--- src/rtl/dac_pkg.sv ---
// Shared definitions for the multi-channel AD5061 serial driver.
//   state_t     channel-sequencing FSM states
//   FRAME_W     bits per DAC frame
//   PD_*        power-down field encodings
//   make_frame  builds {6'b0, pd, data16}
package dac_pkg;

   localparam int FRAME_W = 24;

   localparam logic [1:0] PD_NORMAL   = 2'b00;
   localparam logic [1:0] PD_1K_GND   = 2'b01;
   localparam logic [1:0] PD_100K_GND = 2'b10;
   localparam logic [1:0] PD_TRISTATE = 2'b11;

   typedef enum logic [1:0] {
      IDLE,
      SHIFT,
      GAP,
      DONE
   } state_t;

   function automatic logic [FRAME_W-1:0] make_frame(input logic [1:0]  pd,
                                                      input logic [15:0] data);
      return {6'b0, pd, data};
   endfunction

endpackage

--- src/rtl/dac_frame_shifter.sv ---
// Serialises one 24-bit frame MSB first with an idle-high SCLK.
// Each bit is CLK_DIV cycles high then CLK_DIV cycles low; data moves only
// when SCLK rises, so it is stable across the falling (sample) edge.
// Ports:
//   clk, rst   system clock, synchronous active-high reset
//   start      load frame and begin with bit 23 (SCLK high)
//   frame      frame to send
//   sclk, sdo  serial clock / data
//   last_bit   high in the cycle whose edge ends bit 0's low phase
module dac_frame_shifter
   import dac_pkg::*;
#(
   parameter int CLK_DIV = 2
) (
   input  logic               clk,
   input  logic               rst,
   input  logic               start,
   input  logic [FRAME_W-1:0] frame,
   output logic               sclk,
   output logic               sdo,
   output logic               last_bit
);

   localparam logic [15:0] HALF_MAX = 16'(CLK_DIV - 1);
   localparam logic [4:0]  BIT_MAX  = 5'(FRAME_W - 1);

   logic [FRAME_W-1:0] sreg;
   logic [15:0]        half_cnt;
   logic [4:0]         bit_cnt;
   logic               active;

   always_ff @(posedge clk) begin
      if (rst) begin
         sreg     <= '0;
         half_cnt <= '0;
         bit_cnt  <= '0;
         sclk     <= 1'b1;
         active   <= 1'b0;
      end else if (start) begin
         sreg     <= frame;
         half_cnt <= HALF_MAX;
         bit_cnt  <= BIT_MAX;
         sclk     <= 1'b1;
         active   <= 1'b1;
      end else if (active) begin
         if (half_cnt != '0) begin
            half_cnt <= half_cnt - 16'd1;
         end else begin
            half_cnt <= HALF_MAX;
            if (sclk) begin
               sclk <= 1'b0;
            end else begin
               // rising edge: next bit; after bit 0 the register is all zero
               sclk <= 1'b1;
               sreg <= sreg << 1;
               if (bit_cnt == '0) active <= 1'b0;
               else               bit_cnt <= bit_cnt - 5'd1;
            end
         end
      end
   end

   assign sdo      = sreg[FRAME_W-1];
   assign last_bit = active && (half_cnt == '0) && !sclk && (bit_cnt == '0);

endmodule

--- src/rtl/dac_ad5061_multi.sv ---
// Multi-channel AD5061 driver: one latch captures all channel words and a
// common power-down mode, then frames are sent on channel 0..CHANNELS-1,
// each followed by a 2*CLK_DIV cycle gap with every SYNC high.
// Optional build macro DAC_SKIP_UNCHANGED_EN: channels whose frame matches
// the last one sent are skipped (reset marks every channel dirty).
// Ports:
//   clk, rst   system clock, synchronous active-high reset
//   latch      start strobe, accepted only in IDLE
//   value      channel n at [n*DATA_W +: DATA_W]
//   pd_mode    PD1:PD0 for all channels
//   busy, done sequence in progress / one-cycle completion pulse
//   sync_dac   per-channel active-low SYNC
//   clk_dac    SCLK (idle high), sdo_dac  SDIN
//
// state | meaning
// IDLE  | waiting for latch
// SHIFT | frame on channel idx in progress
// GAP   | all SYNC high between frames
// DONE  | one-cycle done pulse
module dac_ad5061_multi
   import dac_pkg::*;
#(
   parameter int CHANNELS = 2,
   parameter int DATA_W   = 16,
   parameter int CLK_DIV  = 2
) (
   input  logic                       clk,
   input  logic                       rst,
   input  logic                       latch,
   input  logic [CHANNELS*DATA_W-1:0] value,
   input  logic [1:0]                 pd_mode,
   output logic                       busy,
   output logic                       done,
   output logic [CHANNELS-1:0]        sync_dac,
   output logic                       clk_dac,
   output logic                       sdo_dac
);

   localparam logic [15:0] GAP_MAX = 16'(2 * CLK_DIV - 1);

   state_t                     state, state_nxt;
   logic [2:0]                 idx, nxt_idx;
   logic [15:0]                gap_cnt;
   logic [CHANNELS*DATA_W-1:0] shadow_val, src_val;
   logic [1:0]                 shadow_pd, src_pd;
   logic [CHANNELS-1:0]        pend, dirty_in, src_mask;
   logic [FRAME_W-1:0]         start_frame;
   logic                       start, last_bit;

   function automatic logic [15:0] align(input logic [DATA_W-1:0] d);
      logic [15:0] t;
      t = '0;
      t[15 -: DATA_W] = d;
      return t;
   endfunction

   function automatic logic [2:0] first_set(input logic [CHANNELS-1:0] mask);
      logic [2:0] r;
      r = '0;
      for (int n = CHANNELS - 1; n >= 0; n--)
         if (mask[n]) r = 3'(n);
      return r;
   endfunction

`ifdef DAC_SKIP_UNCHANGED_EN
   logic [CHANNELS-1:0] sent_valid;
   logic [17:0]         last_sent [CHANNELS];

   always_comb begin
      dirty_in = '0;
      for (int n = 0; n < CHANNELS; n++)
         dirty_in[n] = !sent_valid[n] ||
                       (last_sent[n] != {pd_mode, align(value[n*DATA_W +: DATA_W])});
   end

   always_ff @(posedge clk) begin
      if (rst) begin
         sent_valid <= '0;
         for (int n = 0; n < CHANNELS; n++) last_sent[n] <= '0;
      end else if (state == SHIFT && last_bit) begin
         for (int n = 0; n < CHANNELS; n++)
            if (3'(n) == idx) begin
               sent_valid[n] <= 1'b1;
               last_sent[n]  <= {shadow_pd, align(shadow_val[n*DATA_W +: DATA_W])};
            end
      end
   end
`else
   assign dirty_in = '1;
`endif

   // In IDLE the first frame comes straight from the inputs so SYNC can fall
   // on the accepting edge; later frames come from the shadow registers.
   always_comb begin
      src_mask    = (state == IDLE) ? dirty_in : pend;
      src_val     = (state == IDLE) ? value    : shadow_val;
      src_pd      = (state == IDLE) ? pd_mode  : shadow_pd;
      nxt_idx     = first_set(src_mask);
      start_frame = make_frame(src_pd, align(src_val[nxt_idx*DATA_W +: DATA_W]));
   end

   always_ff @(posedge clk) begin
      if (rst) state <= IDLE;
      else     state <= state_nxt;
   end

   always_comb begin
      state_nxt = state;
      start     = 1'b0;
      case (state)
         IDLE:
            if (latch) begin
               // nothing dirty: GAP with a zero count gives the one busy cycle
               if (|dirty_in) begin
                  state_nxt = SHIFT;
                  start     = 1'b1;
               end else begin
                  state_nxt = GAP;
               end
            end
         SHIFT:
            if (last_bit) state_nxt = GAP;
         GAP:
            if (gap_cnt == '0) begin
               if (|pend) begin
                  state_nxt = SHIFT;
                  start     = 1'b1;
               end else begin
                  state_nxt = DONE;
               end
            end
         DONE:    state_nxt = IDLE;
         default: state_nxt = IDLE;
      endcase
   end

   always_comb begin
      busy     = (state == SHIFT) || (state == GAP);
      done     = (state == DONE);
      sync_dac = (state == SHIFT) ? ~(CHANNELS'(1) << idx) : '1;
   end

   always_ff @(posedge clk) begin
      if (rst) begin
         idx        <= '0;
         gap_cnt    <= '0;
         shadow_val <= '0;
         shadow_pd  <= PD_NORMAL;
         pend       <= '0;
      end else begin
         if (state == IDLE && latch) begin
            shadow_val <= value;
            shadow_pd  <= pd_mode;
            pend       <= dirty_in;
            gap_cnt    <= '0;
         end
         if (start) idx <= nxt_idx;
         if (state == SHIFT && last_bit) begin
            pend    <= pend & ~(CHANNELS'(1) << idx);
            gap_cnt <= GAP_MAX;
         end else if (state == GAP && gap_cnt != '0) begin
            gap_cnt <= gap_cnt - 16'd1;
         end
      end
   end

   dac_frame_shifter #(.CLK_DIV(CLK_DIV)) u_shifter (
      .clk      (clk),
      .rst      (rst),
      .start    (start),
      .frame    (start_frame),
      .sclk     (clk_dac),
      .sdo      (sdo_dac),
      .last_bit (last_bit)
   );

endmodule

--- config.mk ---
export PLATFORM = asap7
export DESIGN_NAME = dac_ad5061_multi
export DESIGN_NICKNAME = d
export VERILOG_FILES = /design/src/rtl/dac_pkg.sv /design/src/rtl/dac_frame_shifter.sv /design/src/rtl/dac_ad5061_multi.sv
export SDC_FILE = /design/constraint.sdc
export NUM_CORES = 1
export LEC_CHECK = 0
export ABC_CLOCK_PERIOD_IN_PS = 580
export BUFFER_PORTS_ARGS = -buffer_cell BUFx2_ASAP7_75t_R
export CAP_MARGIN = 15
export CELL_PAD_IN_SITES_DETAIL_PLACEMENT = 1
export CELL_PAD_IN_SITES_GLOBAL_PLACEMENT = 2
export CORE_MARGIN = 1
export CORE_UTILIZATION = 44
export CORNER = BC
export DETAILED_ROUTE_END_ITERATION = 8
export PLACE_DENSITY_LB_ADDON = 0.12
export SYNTH_ARGS = -nofsm -noshare
export SYNTH_HDL_FRONTEND = slang
export SYNTH_SLANG_ARGS = --single-unit
--- constraint.sdc ---
# times in ps, capacitances in fF
create_clock -name clk -period 580 [get_ports clk]
set_input_delay 58 -clock clk [delete_from_list [all_inputs] [get_ports clk]]
set_output_delay 58 -clock clk [all_outputs]
set_load 2 [all_outputs]
# Word level (Yosys, flattened, before mapping)
# Cells that the tools add are included.
[totals] ff_bits=104 in_bits=37 out_inout_bits=6 word_cells=99
[classes] addsub=3 n_eq_ne=9 n_shift=2 n_mux=38 n_bitwise=5 n_reduce_logical=27
[ops] op="18-bit two-way mux" n=4
[ops] op="16-bit two-way mux" n=3
[ops] op="16-bit logical NOT" n=2
[ops] op="32-bit two-way mux" n=1
[ops] op="16-bit nonzero test" n=2
[ops] op="32-bit by 8-bit indexed part select with 16-bit output" n=1
[ops] op="16-bit by 1-bit subtractor with 16-bit output (second input constant)" n=2
[ops] op="5-bit two-way mux" n=5
[ops] op="2-bit two-way mux" n=10
[ops] op="1-bit two-way mux" n=12
[ops] op="2-bit != test (second input constant)" n=6
[ops] op="3-bit AND reduction" n=3
[ops] op="2-bit one-hot mux with 4 select lines" n=1
[ops] op="4-bit AND reduction" n=2
[ops] op="1-bit logical AND" n=6
[ops] op="2-bit nonzero test" n=3
[ops] op="2-bit OR reduction" n=3
[ops] op="5-bit logical NOT" n=1
[ops] op="5-bit by 1-bit subtractor with 5-bit output (second input constant)" n=1
[ops] op="2-bit == test (second input constant)" n=2
[ops] op="3-bit two-way mux" n=1
[ops] op="1-bit inverter" n=3
[ops] op="3-bit nonzero test" n=1
[ops] op="1-bit by 3-bit left shift with 2-bit output (first input constant)" n=1
[ops] op="8 further kinds" n=8

# Longest topological paths before layout
# Gate-level depths: netlist of the first run.
[logic_depth] ltp_word=6 depth_mapped=8

# Hierarchy
# A second synthesis of the first run with hierarchy kept.
[hier_totals] hier_cells=644 area_unflattened_um2=83.354
[by_module_without_submodules] mod="dac_ad5061_multi" n_inst=1 cells_per_inst=349 area_per_inst_um2=44.396 seq_area_each_um2=16.038
[by_module_without_submodules] mod="dac_frame_shifter" n_inst=1 cells_per_inst=295 area_per_inst_um2=38.958 seq_area_each_um2=13.705

# Worst setup path after synthesis of the first run
# OpenSTA, ideal clock, no wires.
[synth_timing] kind="register to register" start="register u_shifter.half_cnt[13]" end="register u_shifter.bit_cnt[2]" setup_time_ps=15.1 arrival_ps=191.9 path_slack_ps=373.0 path_stages_with_launch=7 n_path_buf=1 path_cell_list="DFFHQNx1 -> AND5x2 -> AND3x4 -> BUFx6f -> AND5x1 -> XNOR2x2 -> OA21x2"
[synth_between] elab_chain_cells=3
[synth_lines] item="from (decl)" line="dac_frame_shifter.sv:28" text="logic [15:0] half_cnt;"
[synth_lines] item="from (signal assigned)" line="dac_frame_shifter.sv:47" text="half_cnt <= half_cnt - 16'd1;"
[synth_lines] item="16-bit nonzero test" line="dac_frame_shifter.sv:46" text="if (half_cnt != '0) begin"
[synth_lines] item="2-bit != test (no line)"
[synth_lines] item="4-bit AND reduction (no line)"
[synth_lines] item="to (signal assigned)" line="dac_frame_shifter.sv:57" text="else bit_cnt <= bit_cnt - 5'd1;"
[synth_lines] item="to (decl)" line="dac_frame_shifter.sv:29" text="logic [4:0] bit_cnt;"
# Every way passes these cells.
# A chain may end at the register's enable or synchronous reset.

# Worst setup path in the final report of the first run
[layout_timing] start="register u_shifter.half_cnt[0]" end="register gap_cnt[5]"
[layout_between] elab_chain_cells=6
[layout_lines] item="16-bit logical NOT" line="dac_frame_shifter.sv:64" text="assign last_bit = active && (half_cnt == '0) && !sclk && (bit_cnt == '0);"
[layout_lines] item="1-bit logical AND (3 in a row)" line="dac_frame_shifter.sv:64"
[layout_lines] item="1-bit logical AND" line="dac_ad5061_multi.sv:158" text="if (state == SHIFT && last_bit) begin"
[layout_lines] item="2-bit OR reduction (no line)"
[layout_lines] item="to (signal assigned)" line="dac_ad5061_multi.sv:162" text="gap_cnt <= gap_cnt - 16'd1;"
[layout_lines] item="to (decl)" line="dac_ad5061_multi.sv:43" text="logic [15:0] gap_cnt;"
# Every way passes these cells.

==> results of run 1 <==
-- flip-flops by register name, summed over array words and instances (netlist names) --
register            flops
shadow_val             32
u_shifter.sreg         24
gap_cnt                16
u_shifter.half_cnt     16
u_shifter.bit_cnt       5
pend                    2
shadow_pd               2
state                   2
idx                     1
u_shifter.active        1
u_shifter.sclk          1
-- routing by layer --
layer	part of all wire [%]	up-vias	GRT usage, %
M4	6.1	36	2.86
M1	-	1986	-
M2	44	2751	19.0
M6	0	0	0
M3	47	151	15.3
M7	0	-	0
M5	2.2	0	1.77
-- report_power, final --
part           switching, uW  internal (uW)
Clock                   85.8           69.2
Combinational           56.9           58.4
Sequential              14.0            286
Total                    157            413
-- final timing paths --
| kind | from | depth (start not counted) | end |
|---|---|---|---|
| max | u_shifter.half_cnt[0]$_SDFFE_PP0P_ | 5 | gap_cnt[5]$_SDFFE_PP0P_ |
| min | value[16] | 2 | shadow_val[16]$_SDFFE_PP0P_ |
| max reg2reg | u_shifter.half_cnt[0]$_SDFFE_PP0P_ | 5 | gap_cnt[5]$_SDFFE_PP0P_ |
| min reg2reg | u_shifter.half_cnt[15]$_SDFFE_PP0P_ | 1 | u_shifter.half_cnt[15]$_SDFFE_PP0P_ |
-- through the flow --
| step | worst slack [ps] | utilization (%) | instance area, um2 | hold WS [ps] |
|---|---|---|---|---|
| after floorplan | 373 | - | 75.5 | 38.9 |
| after global placement | 259 | 45.9 | 77.8 | 41.4 |
| after detailed placement | 258 | 46.0 | 78.0 | 41.5 |
| after CTS | 273 | 47.0 | 79.6 | 24.7 |
| after global routing | 267 | 47.0 | 79.6 | 22.5 |
| final | 277 | 47.0 | 79.6 | 25.6 |
-- cells in the final DEF, fill, tap and decap left out, types with 15 or more instances in the layout --
cell type	count
DFFHQNx1	102
OA211x2	60
NAND2x1	58
BUFx2	46
AND3x1	44
AND2x2	38
OA21x2	29
AO21x1	25
AOI211x1	25
NOR2x1	23
INVx1	22
OR3x1	20
AOI21x1	15
-- worst reg2reg max path, stage delays in order, from the launching register on --
cell and delay [ps]:
DFFHQNx1 52, AND4x1 29, AND3x1 83, AND5x2 50, NOR2x1 37, OA211x2 52
-- cells by family (layout without fill, tap and decap cells) --
| kind of cell | count (synthesis) | in the layout | share of synthesized area (%) |
|---|---|---|---|
| and+or+nand+nor | 217 | 217 | 27.6 |
| AOI/OAI and AO/OA | 160 | 160 | 25.3 |
| DFF | 102 | 102 | 39.4 |
| xor gates and xnor gates | 7 | 7 | 1.49 |
| buffers and inverters | 66 | 81 | 6.20 |
-- area by class of cell --
cell class | count | area [um2]
clock buffers | 15 | 1.68
fillers | 1071 | 89.7
multi-input cells | 384 | 41.1
flip-flops and latches | 102 | 29.7
repair buffers | 43 | 3.27
well taps | 96 | 2.80
inverters | 23 | 1.02
==> results.md, run 1 <==
* Die Area at 228 um2
* Synth top area share at approximately 39%
* Setup CP Type: reg -> reg
* Antenna-violating nets left at 0
* DRT M2 WL at approximately 640 um
* Synthesis-stage register bit count at 102
* Nets at 600
* CP required at around 630 ps
* Buf+Inv Stages, Crit Path at 0
* Total track usage at approximately 8%
* CTS clk-pin slew, worst paths at 22 ps
* Vias/cell at approximately 7.4
* Sequential share of the synthesized area at 39.4%
* CP arrival at approximately 350 ps
* CTS tree: built
* Crit path capture type: flip-flop
* Warnings, synthesis at 1
* Max_slew headroom at 10.5%
* CP max-delay cell: AND3x1
* Setup Fix Bufs, Post-CTS at 0
* Port Buffers at 42
* Setup TNS Final at 0 ps
* Max rail drop VDD at approximately 2000 uV
* RSZ-0062 raised after global routing: false
* Worst-margin pin slew at 286 ps
* Most frequent cells after synthesis: DFFHQNx1 (102), OA211x2 (60), NAND2x1 (59)
* Largest net degree at the start of global routing at 75
* Leading post-synthesis cells by cell area: DFFHQNx1 (39%), OA211x2 (9.3%), NAND2x1 (6.8%), AOI211x1 (5.8%), AND3x1 (5.1%)
* Fmax achieved at between 3 and 4 GHz
* Count of pins over their slew limit at 0
* Post-synth cell types at 32
* DRT iter0 DRCs at around 160
* Post-CTS Resized at 0
* Post-Synthesis Cells at about 550
* Final period util at between 50 and 60%
* Net Count, Synth at between 500 and 600
* Outcome: finished clean
* DR WL M3 at roughly 690 um
* Worst Clk Skew at 3.95 ps
* Total grt overflow at 0
* DRC at 0
* Post-Layout Cell Count at ~660
* CP Launch Type: flip-flop
* Initial core utilization at between 40 and 50%
* Cell area power density at between 7000 and 8000 nW/um2
* Clock sinks at approximately 100
* Tot Pwr at about 570 uW
* Root Buffer: BUFx4
* Chip Height at between 15 and 20 um
* Crit path max-delay family: simple AND/OR/NAND/NOR gates
* Main synth FF type: DFFHQNx1
* Fin. Hold Viols at 0
* Skew-Pair Late Insertion Delay at between 40 and 50 ps
* Dpl hpwl at around 960 um
* Share of layout cells above drive strength 1 at about 36%
* Post-synth ARST share at 0%
* Hold crit path type: in -> reg
* Longest Clk Path Bufs at 2
* CTS Buf Count at 9
* Most numerous cell in the Yosys netlist: DFFHQNx1
* Num ports at 43
* Min cycle time layout at about 300 ps
* Endpoints failing setup at 0
* R2R setup slack at approximately 280 ps
* DR vias at 4924
* Leakage at between 0.04 and 0.05 uW
* Mapped cell area at roughly 75 um2
* Slowest cell delay on critical path at around 83 ps
* Row count at 48
* Post-DR wirelength/cell at 2.19 um
* First-pass GRT wire length at 2360 um
* Placed cells at 648
* Antenna Cells at 0
* Vias in the first global route at slightly below 5000
* Syn Area/Cell at around 0.14 um2
* TritonRoute pass-1 iters at 4
* Die Wd at between 15 and 20 um
* Max_cap viols at 0
* Critical Path, Cell by Cell: AND4x1, AND3x1, AND5x2, NOR2x1, OA211x2
* Core Area at ~170 um2
* Area Overhead vs Synth at 5.49%
* M4 WL post-DR at between 80 and 90 um
* Final RePlAce weighted congestion at between 0.5 and 0.6
* Routed WL at 1450 um
* Largest area contributor in the netlist: DFFHQNx1
* Hold_buf cts at 0
* CP max FO at 29
* Clock H-tree levels at 3
Power figures use the tool's default switching activity.
==> inputs of run 2 (changes only) <==
--- a/config.mk
+++ b/config.mk
@@ -5,13 +5,13 @@
 export SDC_FILE = /design/constraint.sdc
 export NUM_CORES = 1
 export LEC_CHECK = 0
-export ABC_CLOCK_PERIOD_IN_PS = 580
+export ABC_CLOCK_PERIOD_IN_PS = 310
 export BUFFER_PORTS_ARGS = -buffer_cell BUFx2_ASAP7_75t_R
 export CAP_MARGIN = 15
 export CELL_PAD_IN_SITES_DETAIL_PLACEMENT = 1
 export CELL_PAD_IN_SITES_GLOBAL_PLACEMENT = 2
 export CORE_MARGIN = 1
-export CORE_UTILIZATION = 44
+export CORE_UTILIZATION = 41
 export CORNER = BC
 export DETAILED_ROUTE_END_ITERATION = 8
 export PLACE_DENSITY_LB_ADDON = 0.12
==> constraint.sdc (replaced) <==
# times in ps, capacitances in fF
create_clock -name clk -period 310 [get_ports clk]
set_input_delay 31 -clock clk [delete_from_list [all_inputs] [get_ports clk]]
set_output_delay 31 -clock clk [all_outputs]
set_load 2 [all_outputs]
==> run 2 against run 1 <==
Against the previous run:
- critical path depth rose by 1
- clock skew fell by 0.27 ps
- die area rose by 6.3%
- sequential share of layout area fell by 1.5 points
- sequential power rose by 87%
- clock power rose by 89%
- via count rose by 4.6%
- power rose by 89%
- hold slack got worse by 15 ps
- design area rose by 4.0%
- critical path type unchanged
- largest cell class unchanged
- largest power group unchanged
==> results.md, run 2 (synthesis gave the netlist of run 1 again) <==
* Nets at roughly 640
* Die Wd at between 15 and 20 um
* Num ports at 43
* Clock H-tree levels at 3
* Skew-Pair Late Insertion Delay at 50 ps
* M4 WL post-DR at 81 um
* Max_cap viols at 0
* CP startpoint: state[0]$_SDFFE_PP0P_
* Final RePlAce weighted congestion at around 0.55
* Share of layout cells above drive strength 1 at 40.5%
* Vias/cell at just over 7
* Hold crit path type: in -> reg
* Fmax achieved at 4.19 GHz
* Highest layer used for signal routing: M5
* Worst Clk Skew at 3.69 ps
* Critical R2R Capture: u_shifter.sreg[7]$_SDFFE_PP0P_
* DRT iter0 DRCs at between 100 and 150
* Core Area at between 150 and 200 um2
* Largest net degree at the start of global routing at 37
* Largest registers: shadow_val (32), u_shifter.sreg (24)
* Clock sinks at roughly 100
* Longest Clk Path Bufs at 2
* Setup TNS Final at 0 ps
* Post-DR wirelength/cell at approximately 2.1 um
* RSZ-0062 raised after global routing: false
* Total track usage at under 10%
* Critical Path, Cell by Cell: NAND2x2, BUFx3, AND2x2, OR3x1, OA211x2, AOI211x1
* CP arrival at around 280 ps
* Root Buffer: BUFx4
* Final period util at ~77%
* Setup CP Type: reg -> reg
* Antenna-violating nets left at 0
* Worst r2r src: state[0]$_SDFFE_PP0P_
* DRT M2 WL at 680 um
* Antenna Cells at 0
* Endpoints failing setup at 0
* Crit path capture type: flip-flop
* Hold_buf cts at 34
* Most frequent cells in the layout: DFFHQNx1 (102), BUFx2 (77), OA211x2 (60)
* Die Area at approximately 240 um2
* CP Launch Type: flip-flop
* Port Buffers at 42
* Chip Height at 15.6 um
* Cell area power density at approximately 13000 nW/um2
* DRC at 0
* Post-CTS Resized at 0
* DR vias at between 5000 and 6000
* CP max FO at 36
* Routed WL at 1520 um
* Largest reg by FF count: shadow_val
* Slowest cell delay on critical path at 67 ps
* Outcome: finished clean
* Min cycle time layout at roughly 240 ps
* Total grt overflow at 0
* Commonest non-fill, non-tap cell in the layout: DFFHQNx1
* Count of pins over their slew limit at 0
* Number of flip-flops in the largest register at 32
* Worst setup endpoint: u_shifter.sreg[7]$_SDFFE_PP0P_
* Row count at ~50
* Max rail drop VDD at approximately 3600 uV
* DR WL M3 at between 700 and 800 um
* Vias in the first global route at ~5100
* CTS tree: built
* CP max-delay cell: DFFHQNx1
* CTS clk-pin slew, worst paths at around 22 ps
* Dpl hpwl at slightly above 1000 um
* Setup Fix Bufs, Post-CTS at 0
* CP required at about 350 ps
* Fin. Hold Viols at 0
* Max_slew headroom at between 60% and 70%
* R2R setup slack at between 70 and 80 ps
* TritonRoute pass-1 iters at 4
* Initial core utilization at 42.3%
* Leakage at approximately 0.051 uW
* Worst-margin pin slew at ~100 ps
* R2R depth at 6
* Area Overhead vs Synth at 9.75%
* Finished Core Util at a little under half
* First-pass GRT wire length at around 2500 um
* CTS Buf Count at 9
## run 2: cell types whose count changed in the layout (fill, tap and decap cells not counted), sizes merged
cell  change
INV       +2
BUF      +41
## run 2: per-layer routing
metal | up-vias | global-route usage [%]
M7 | - | 0
M6 | 0 | 0
M5 | 0 | 1.97
M4 | 40 | 2.49
M3 | 177 | 14.9
M2 | 2864 | 18.7
M1 | 2071 | -
## run 2: per-stage QoR
step	std cells	total power [uW]	hold slack (ps)	cell area (um2)	setup slack, ps
after global routing	708	1110	7.68	82.9	64.9
after floorplan	552	766	38.9	75.5	103
final	708	1080	11.0	82.9	71.1
after detailed placement	658	793	40.8	78.7	70.8
after CTS	708	1080	8.60	82.9	72.8
after global placement	658	791	40.5	78.7	74.9
## run 2: how the worst min path moves through the flow
stage | startpoint | end | slack, ps | depth (start not counted)
global route | value[19] | shadow_val[19]$_SDFFE_PP0P_ | 8 | 3
floorplan | u_shifter.half_cnt[15]$_SDFFE_PP0P_ | u_shifter.half_cnt[15]$_SDFFE_PP0P_ | 39 | 1
detailed placement | u_shifter.half_cnt[15]$_SDFFE_PP0P_ | u_shifter.half_cnt[15]$_SDFFE_PP0P_ | 41 | 1
CTS | value[21] | shadow_val[21]$_SDFFE_PP0P_ | 9 | 3
global placement | u_shifter.half_cnt[15]$_SDFFE_PP0P_ | u_shifter.half_cnt[15]$_SDFFE_PP0P_ | 41 | 1
finish | value[19] | shadow_val[19]$_SDFFE_PP0P_ | 11 | 3
## run 2: critical path, delay by kind of cell, from the launching register on
kind            cells  cell delay [ps]
flops               1               67
simple gates        3               66
compound gates      2               42
buf+inv             1               32
## run 2: layout make-up
cell class | count | area (um2)
clock buffers | 14 | 1.57
clock inverters | 2 | 0.146
fillers | 1143 | 95.7
inverters | 23 | 1.02
multi-input cells | 384 | 41.1
flip-flops and latches | 102 | 29.7
well taps | 98 | 2.86
repair buffers | 85 | 6.39
## run 2: power by group
group          switching, uW  internal (uW)  leakage (uW)
combinational            111            111        0.0335
sequential              26.7            534        0.0165
clock                    171            122       0.00132
total                    309            768        0.0514
==> inputs of run 3 (changes only) <==
--- a/config.mk
+++ b/config.mk
@@ -5,13 +5,14 @@
 export SDC_FILE = /design/constraint.sdc
 export NUM_CORES = 1
 export LEC_CHECK = 0
-export ABC_CLOCK_PERIOD_IN_PS = 310
+export ABC_AREA = 1
+export ABC_CLOCK_PERIOD_IN_PS = 220
 export BUFFER_PORTS_ARGS = -buffer_cell BUFx2_ASAP7_75t_R
 export CAP_MARGIN = 15
 export CELL_PAD_IN_SITES_DETAIL_PLACEMENT = 1
 export CELL_PAD_IN_SITES_GLOBAL_PLACEMENT = 2
 export CORE_MARGIN = 1
-export CORE_UTILIZATION = 41
+export CORE_UTILIZATION = 40
 export CORNER = BC
 export DETAILED_ROUTE_END_ITERATION = 8
 export PLACE_DENSITY_LB_ADDON = 0.12
==> constraint.sdc (replaced) <==
# times in ps, capacitances in fF
create_clock -name clk -period 220 [get_ports clk]
set_input_delay 22 -clock clk [delete_from_list [all_inputs] [get_ports clk]]
set_output_delay 22 -clock clk [all_outputs]
set_load 2 [all_outputs]
==> run 3 against run 2 <==
Against the previous run:
- the flow now finishes with violations (negative setup slack)
- cell count is 21% higher
- via count grew 6.0%
- synthesized area rose by 6.7%
- combinational power grew to 2.5 times the previous value
- flip-flop and latch count is the same
- routed wire length is 2.0% higher
- maximum frequency increased by 4.7%
- register-to-register slack worse by 79 ps
- hold slack worse by 8.0 ps
- critical path depth stayed put
- die area increased by 8.1%
- count of clock-buffer cells in the layout fell by 1
==> results.md, run 3 <==
* Simple-gate share of the synthesized area at around 28%
* Power share of the clock group at about a quarter
* RSZ-0062 raised after global routing: true
* Total track usage at under 10%
* Post-Layout Cell Count at ~850
* First-pass GRT wire length at between 2000 and 3000 um
* M4 WL post-DR at between 60 and 70 um
* CTS tree: built
* Outcome: finished with violations
* DR WL M3 at around 760 um
* Post-synth cell types at 31
* CP Launch Type: flip-flop
* Setup CP Type: reg -> reg
* Die Wd at about 16 um
* Compound-cell area share of the yosys netlist at a little over a quarter
* Worst Clk Skew at just under 4 ps
* Count of pins over their slew limit at 0
* Vias/cell at about 6.4
* Max rail drop VDD at between 5000 and 6000 uV
* Worst-margin pin slew at 168 ps
* CTS Buf Count at 9
* Hold crit path type: in -> reg
* M2 Use GR at around 17%
* Vias in the first global route at around 5400
* GR M4 Demand/Resource at around 1.9%
* Synthesis-stage register bit count at 102
* Largest net degree at the start of global routing at approximately 70
* Gr busiest metal: M2
* Final period util at 104%
* Main synth FF type: DFFHQNx1
* Endpoints failing setup at 12
* Number of flip-flops in the largest register at 32
* Combinational Power Share at 29.8%
* Largest reg by FF count: shadow_val
* Fmax achieved at around 4.4 GHz
* Antenna-violating nets left at 0
* Sw Ratio at roughly a third
* Final RePlAce weighted congestion at ~0.53
* DP Worst Slack at 0.237 ps
* Clock sinks at 102
* Post-synthesis adder-cell area fraction at 0%
* Post-DR wirelength/cell at ~1.8 um
* Post-synthesis xor/xnor area fraction at between 1 and 1.5%
* Synth top area share at roughly 37%
* Dpl hpwl at roughly 1100 um
* Failing checks: negative setup slack
* Initial core utilization at between 40% and 50%
* Area Overhead vs Synth at 18.9%
* CP max FO at 70
* Largest family of logic cells by synthesized area: simple AND/OR/NAND/NOR gates
* Total grt overflow at 0
* Leakage at between 0.05 and 0.06 uW
* Root Buffer: BUFx4
* Syn Area/Cell at 0.130 um2
* Row count at 52
* Antenna Cells at 0
* Placed cells at 774
* TritonRoute pass-1 iters at 4
* Most frequent cells after synthesis: DFFHQNx1 (102), NAND2x1 (95), NOR2x1 (92)
* Commonest non-fill, non-tap cell in the layout: DFFHQNx1
* CTS clk-pin slew, worst paths at 23 ps
* Fin. Hold Viols at 0
* Most numerous cell in the Yosys netlist: DFFHQNx1
* DRT iter0 DRCs at 62
* CP required at about 260 ps
* Post-Synthesis Cells at between 600 and 700
* Mapped cell area at 80.5 um2
* Largest registers: shadow_val (32), u_shifter.sreg (24)
* Nets at slightly below 800
* Core Area at ~200 um2
* Flop pwr share at ~45%
* Net Count, Synth at 658
* Hold Slack at roughly 3 ps
* Port Buffers at 42
* Crit path capture type: flip-flop
* Num ports at between 40 and 50
* DR vias at about 5500
* Warnings, synthesis at 1
* Sequential share of the synthesized area at 36.9%
* Min cycle time layout at 228 ps
* Routed WL at ~1500 um
* Die Area at roughly 260 um2
* Most frequent cells in the layout: DFFHQNx1 (100), BUFx2 (96), NAND2x1 (93)
* DRT M2 WL at about 690 um
* DRC at 0
* P_int at 1270 uW
* CP arrival at 270 ps
* Max_slew headroom at 47.6%
* Chip Height at 16.2 um
* Final WS setup at -8.16 ps
* Leading post-synthesis cells by cell area: DFFHQNx1 (37%), NAND2x1 (10%), NOR2x1 (10%), AOI21x1 (5.5%), AOI211x1 (4.8%)
* Share of layout cells above drive strength 1 at about a third
* Skew-Pair Late Insertion Delay at 51 ps
* Largest area contributor in the netlist: DFFHQNx1
* M3 GRT Util at 14.7%
* Cell area power density at about 20000 nW/um2
* Max_cap viols at 0
* Longest Clk Path Bufs at 2
* Post-synth ARST share at 0%
* Psw at between 600 and 700 uW
* Clock H-tree levels at 3
[run 3: changes by cell type after synthesis, sizes merged, moves of 18 or more]
| cell | before | now |
|---|---|---|
| NAND2 | 61 | 98 |
| INV | 23 | 63 |
| OR3 | 20 | 0 |
| OAI21 | 0 | 22 |
| OA211 | 60 | 33 |
| AND2 | 40 | 6 |
| AOI21 | 15 | 38 |
| NOR2 | 23 | 95 |
| OA21 | 29 | 11 |
| AND3 | 45 | 13 |
[run 3: logic make-up (layout without fill, tap and decap cells)]
logic type / after synthesis / count (layout)
buffers and inverters: 96 / 224
DFF: 102 / 102
AOI/OAI and AO/OA: 181 / 181
xor gates and xnor gates: 6 / 6
and+or+nand+nor: 236 / 237
[run 3: worst max-delay path: stages, from the launching register on]
cell,delay [ps]
DFFHQNx1,51
NAND2x1,18
NOR2x1,15
INVx2,12
BUFx24,22
NAND2x1,25
OA211x2,23
[run 3: path summary, 6_finish.rpt]
| kind | from | to | slack (ps) | depth (start not counted) |
|---|---|---|---|---|
| setup / recovery | state[0]$_SDFFE_PP0P_ | shadow_val[10]$_SDFFE_PP0P_ | -8 | 6 |
| hold / removal | value[7] | shadow_val[7]$_SDFFE_PP0P_ | 3 | 3 |
| hold reg to reg | u_shifter.sreg[18]$_SDFFE_PP0P_ | u_shifter.sreg[18]$_SDFFE_PP0P_ | 41 | 1 |
| setup reg to reg | state[0]$_SDFFE_PP0P_ | shadow_val[10]$_SDFFE_PP0P_ | -8 | 6 |
[run 3: layout make-up]
type,count,area [um2]
repair buffers,145,12.3
inverters,63,2.89
well taps,104,3.03
clock buffers,13,1.90
flip-flops and latches,102,29.8
clock inverters,3,0.248
fillers,1327,103
multi-input cells,424,45.6
[run 3: power by group through the flow]
stage	logic (uW)	clock network, uW	registers, uW
CTS	548	493	838
finish	562	483	838
detailed placement	516	0	866
floorplan	434	0	864
global route	590	512	842
global placement	511	0	866
[run 3: timing repair]
item	CTS	global route
setup endpoints to repair	10	47
hold buffers	48	5
hold endpoints to repair	38	5
cloned	0	1
resized for setup	0	5
setup buffers	5	5
pin swaps	3	4
[run 3: per-layer routing]
metal  vias up  share of wire [%]
M4          38                4.0
M2        2979                 45
M1        2316                  -
M5           0                2.0
M3         127                 49
M7           -                  0
M6           0                  0
[run 3: through the flow]
stage / TNS [ps] / utilization [%] / cell area, um2 / power (uW)
5_1_grt: -3.42 / 48.2 / 95.8 / 1940
6_report: -62.7 / 48.2 / 95.8 / 1880
2_1_floorplan: -14.0 / - / 80.8 / 1300
3_3_place_gp: 0 / 44.5 / 88.3 / 1380
4_1_cts: 0 / 47.6 / 94.6 / 1880
3_5_place_dp: 0 / 44.5 / 88.3 / 1380
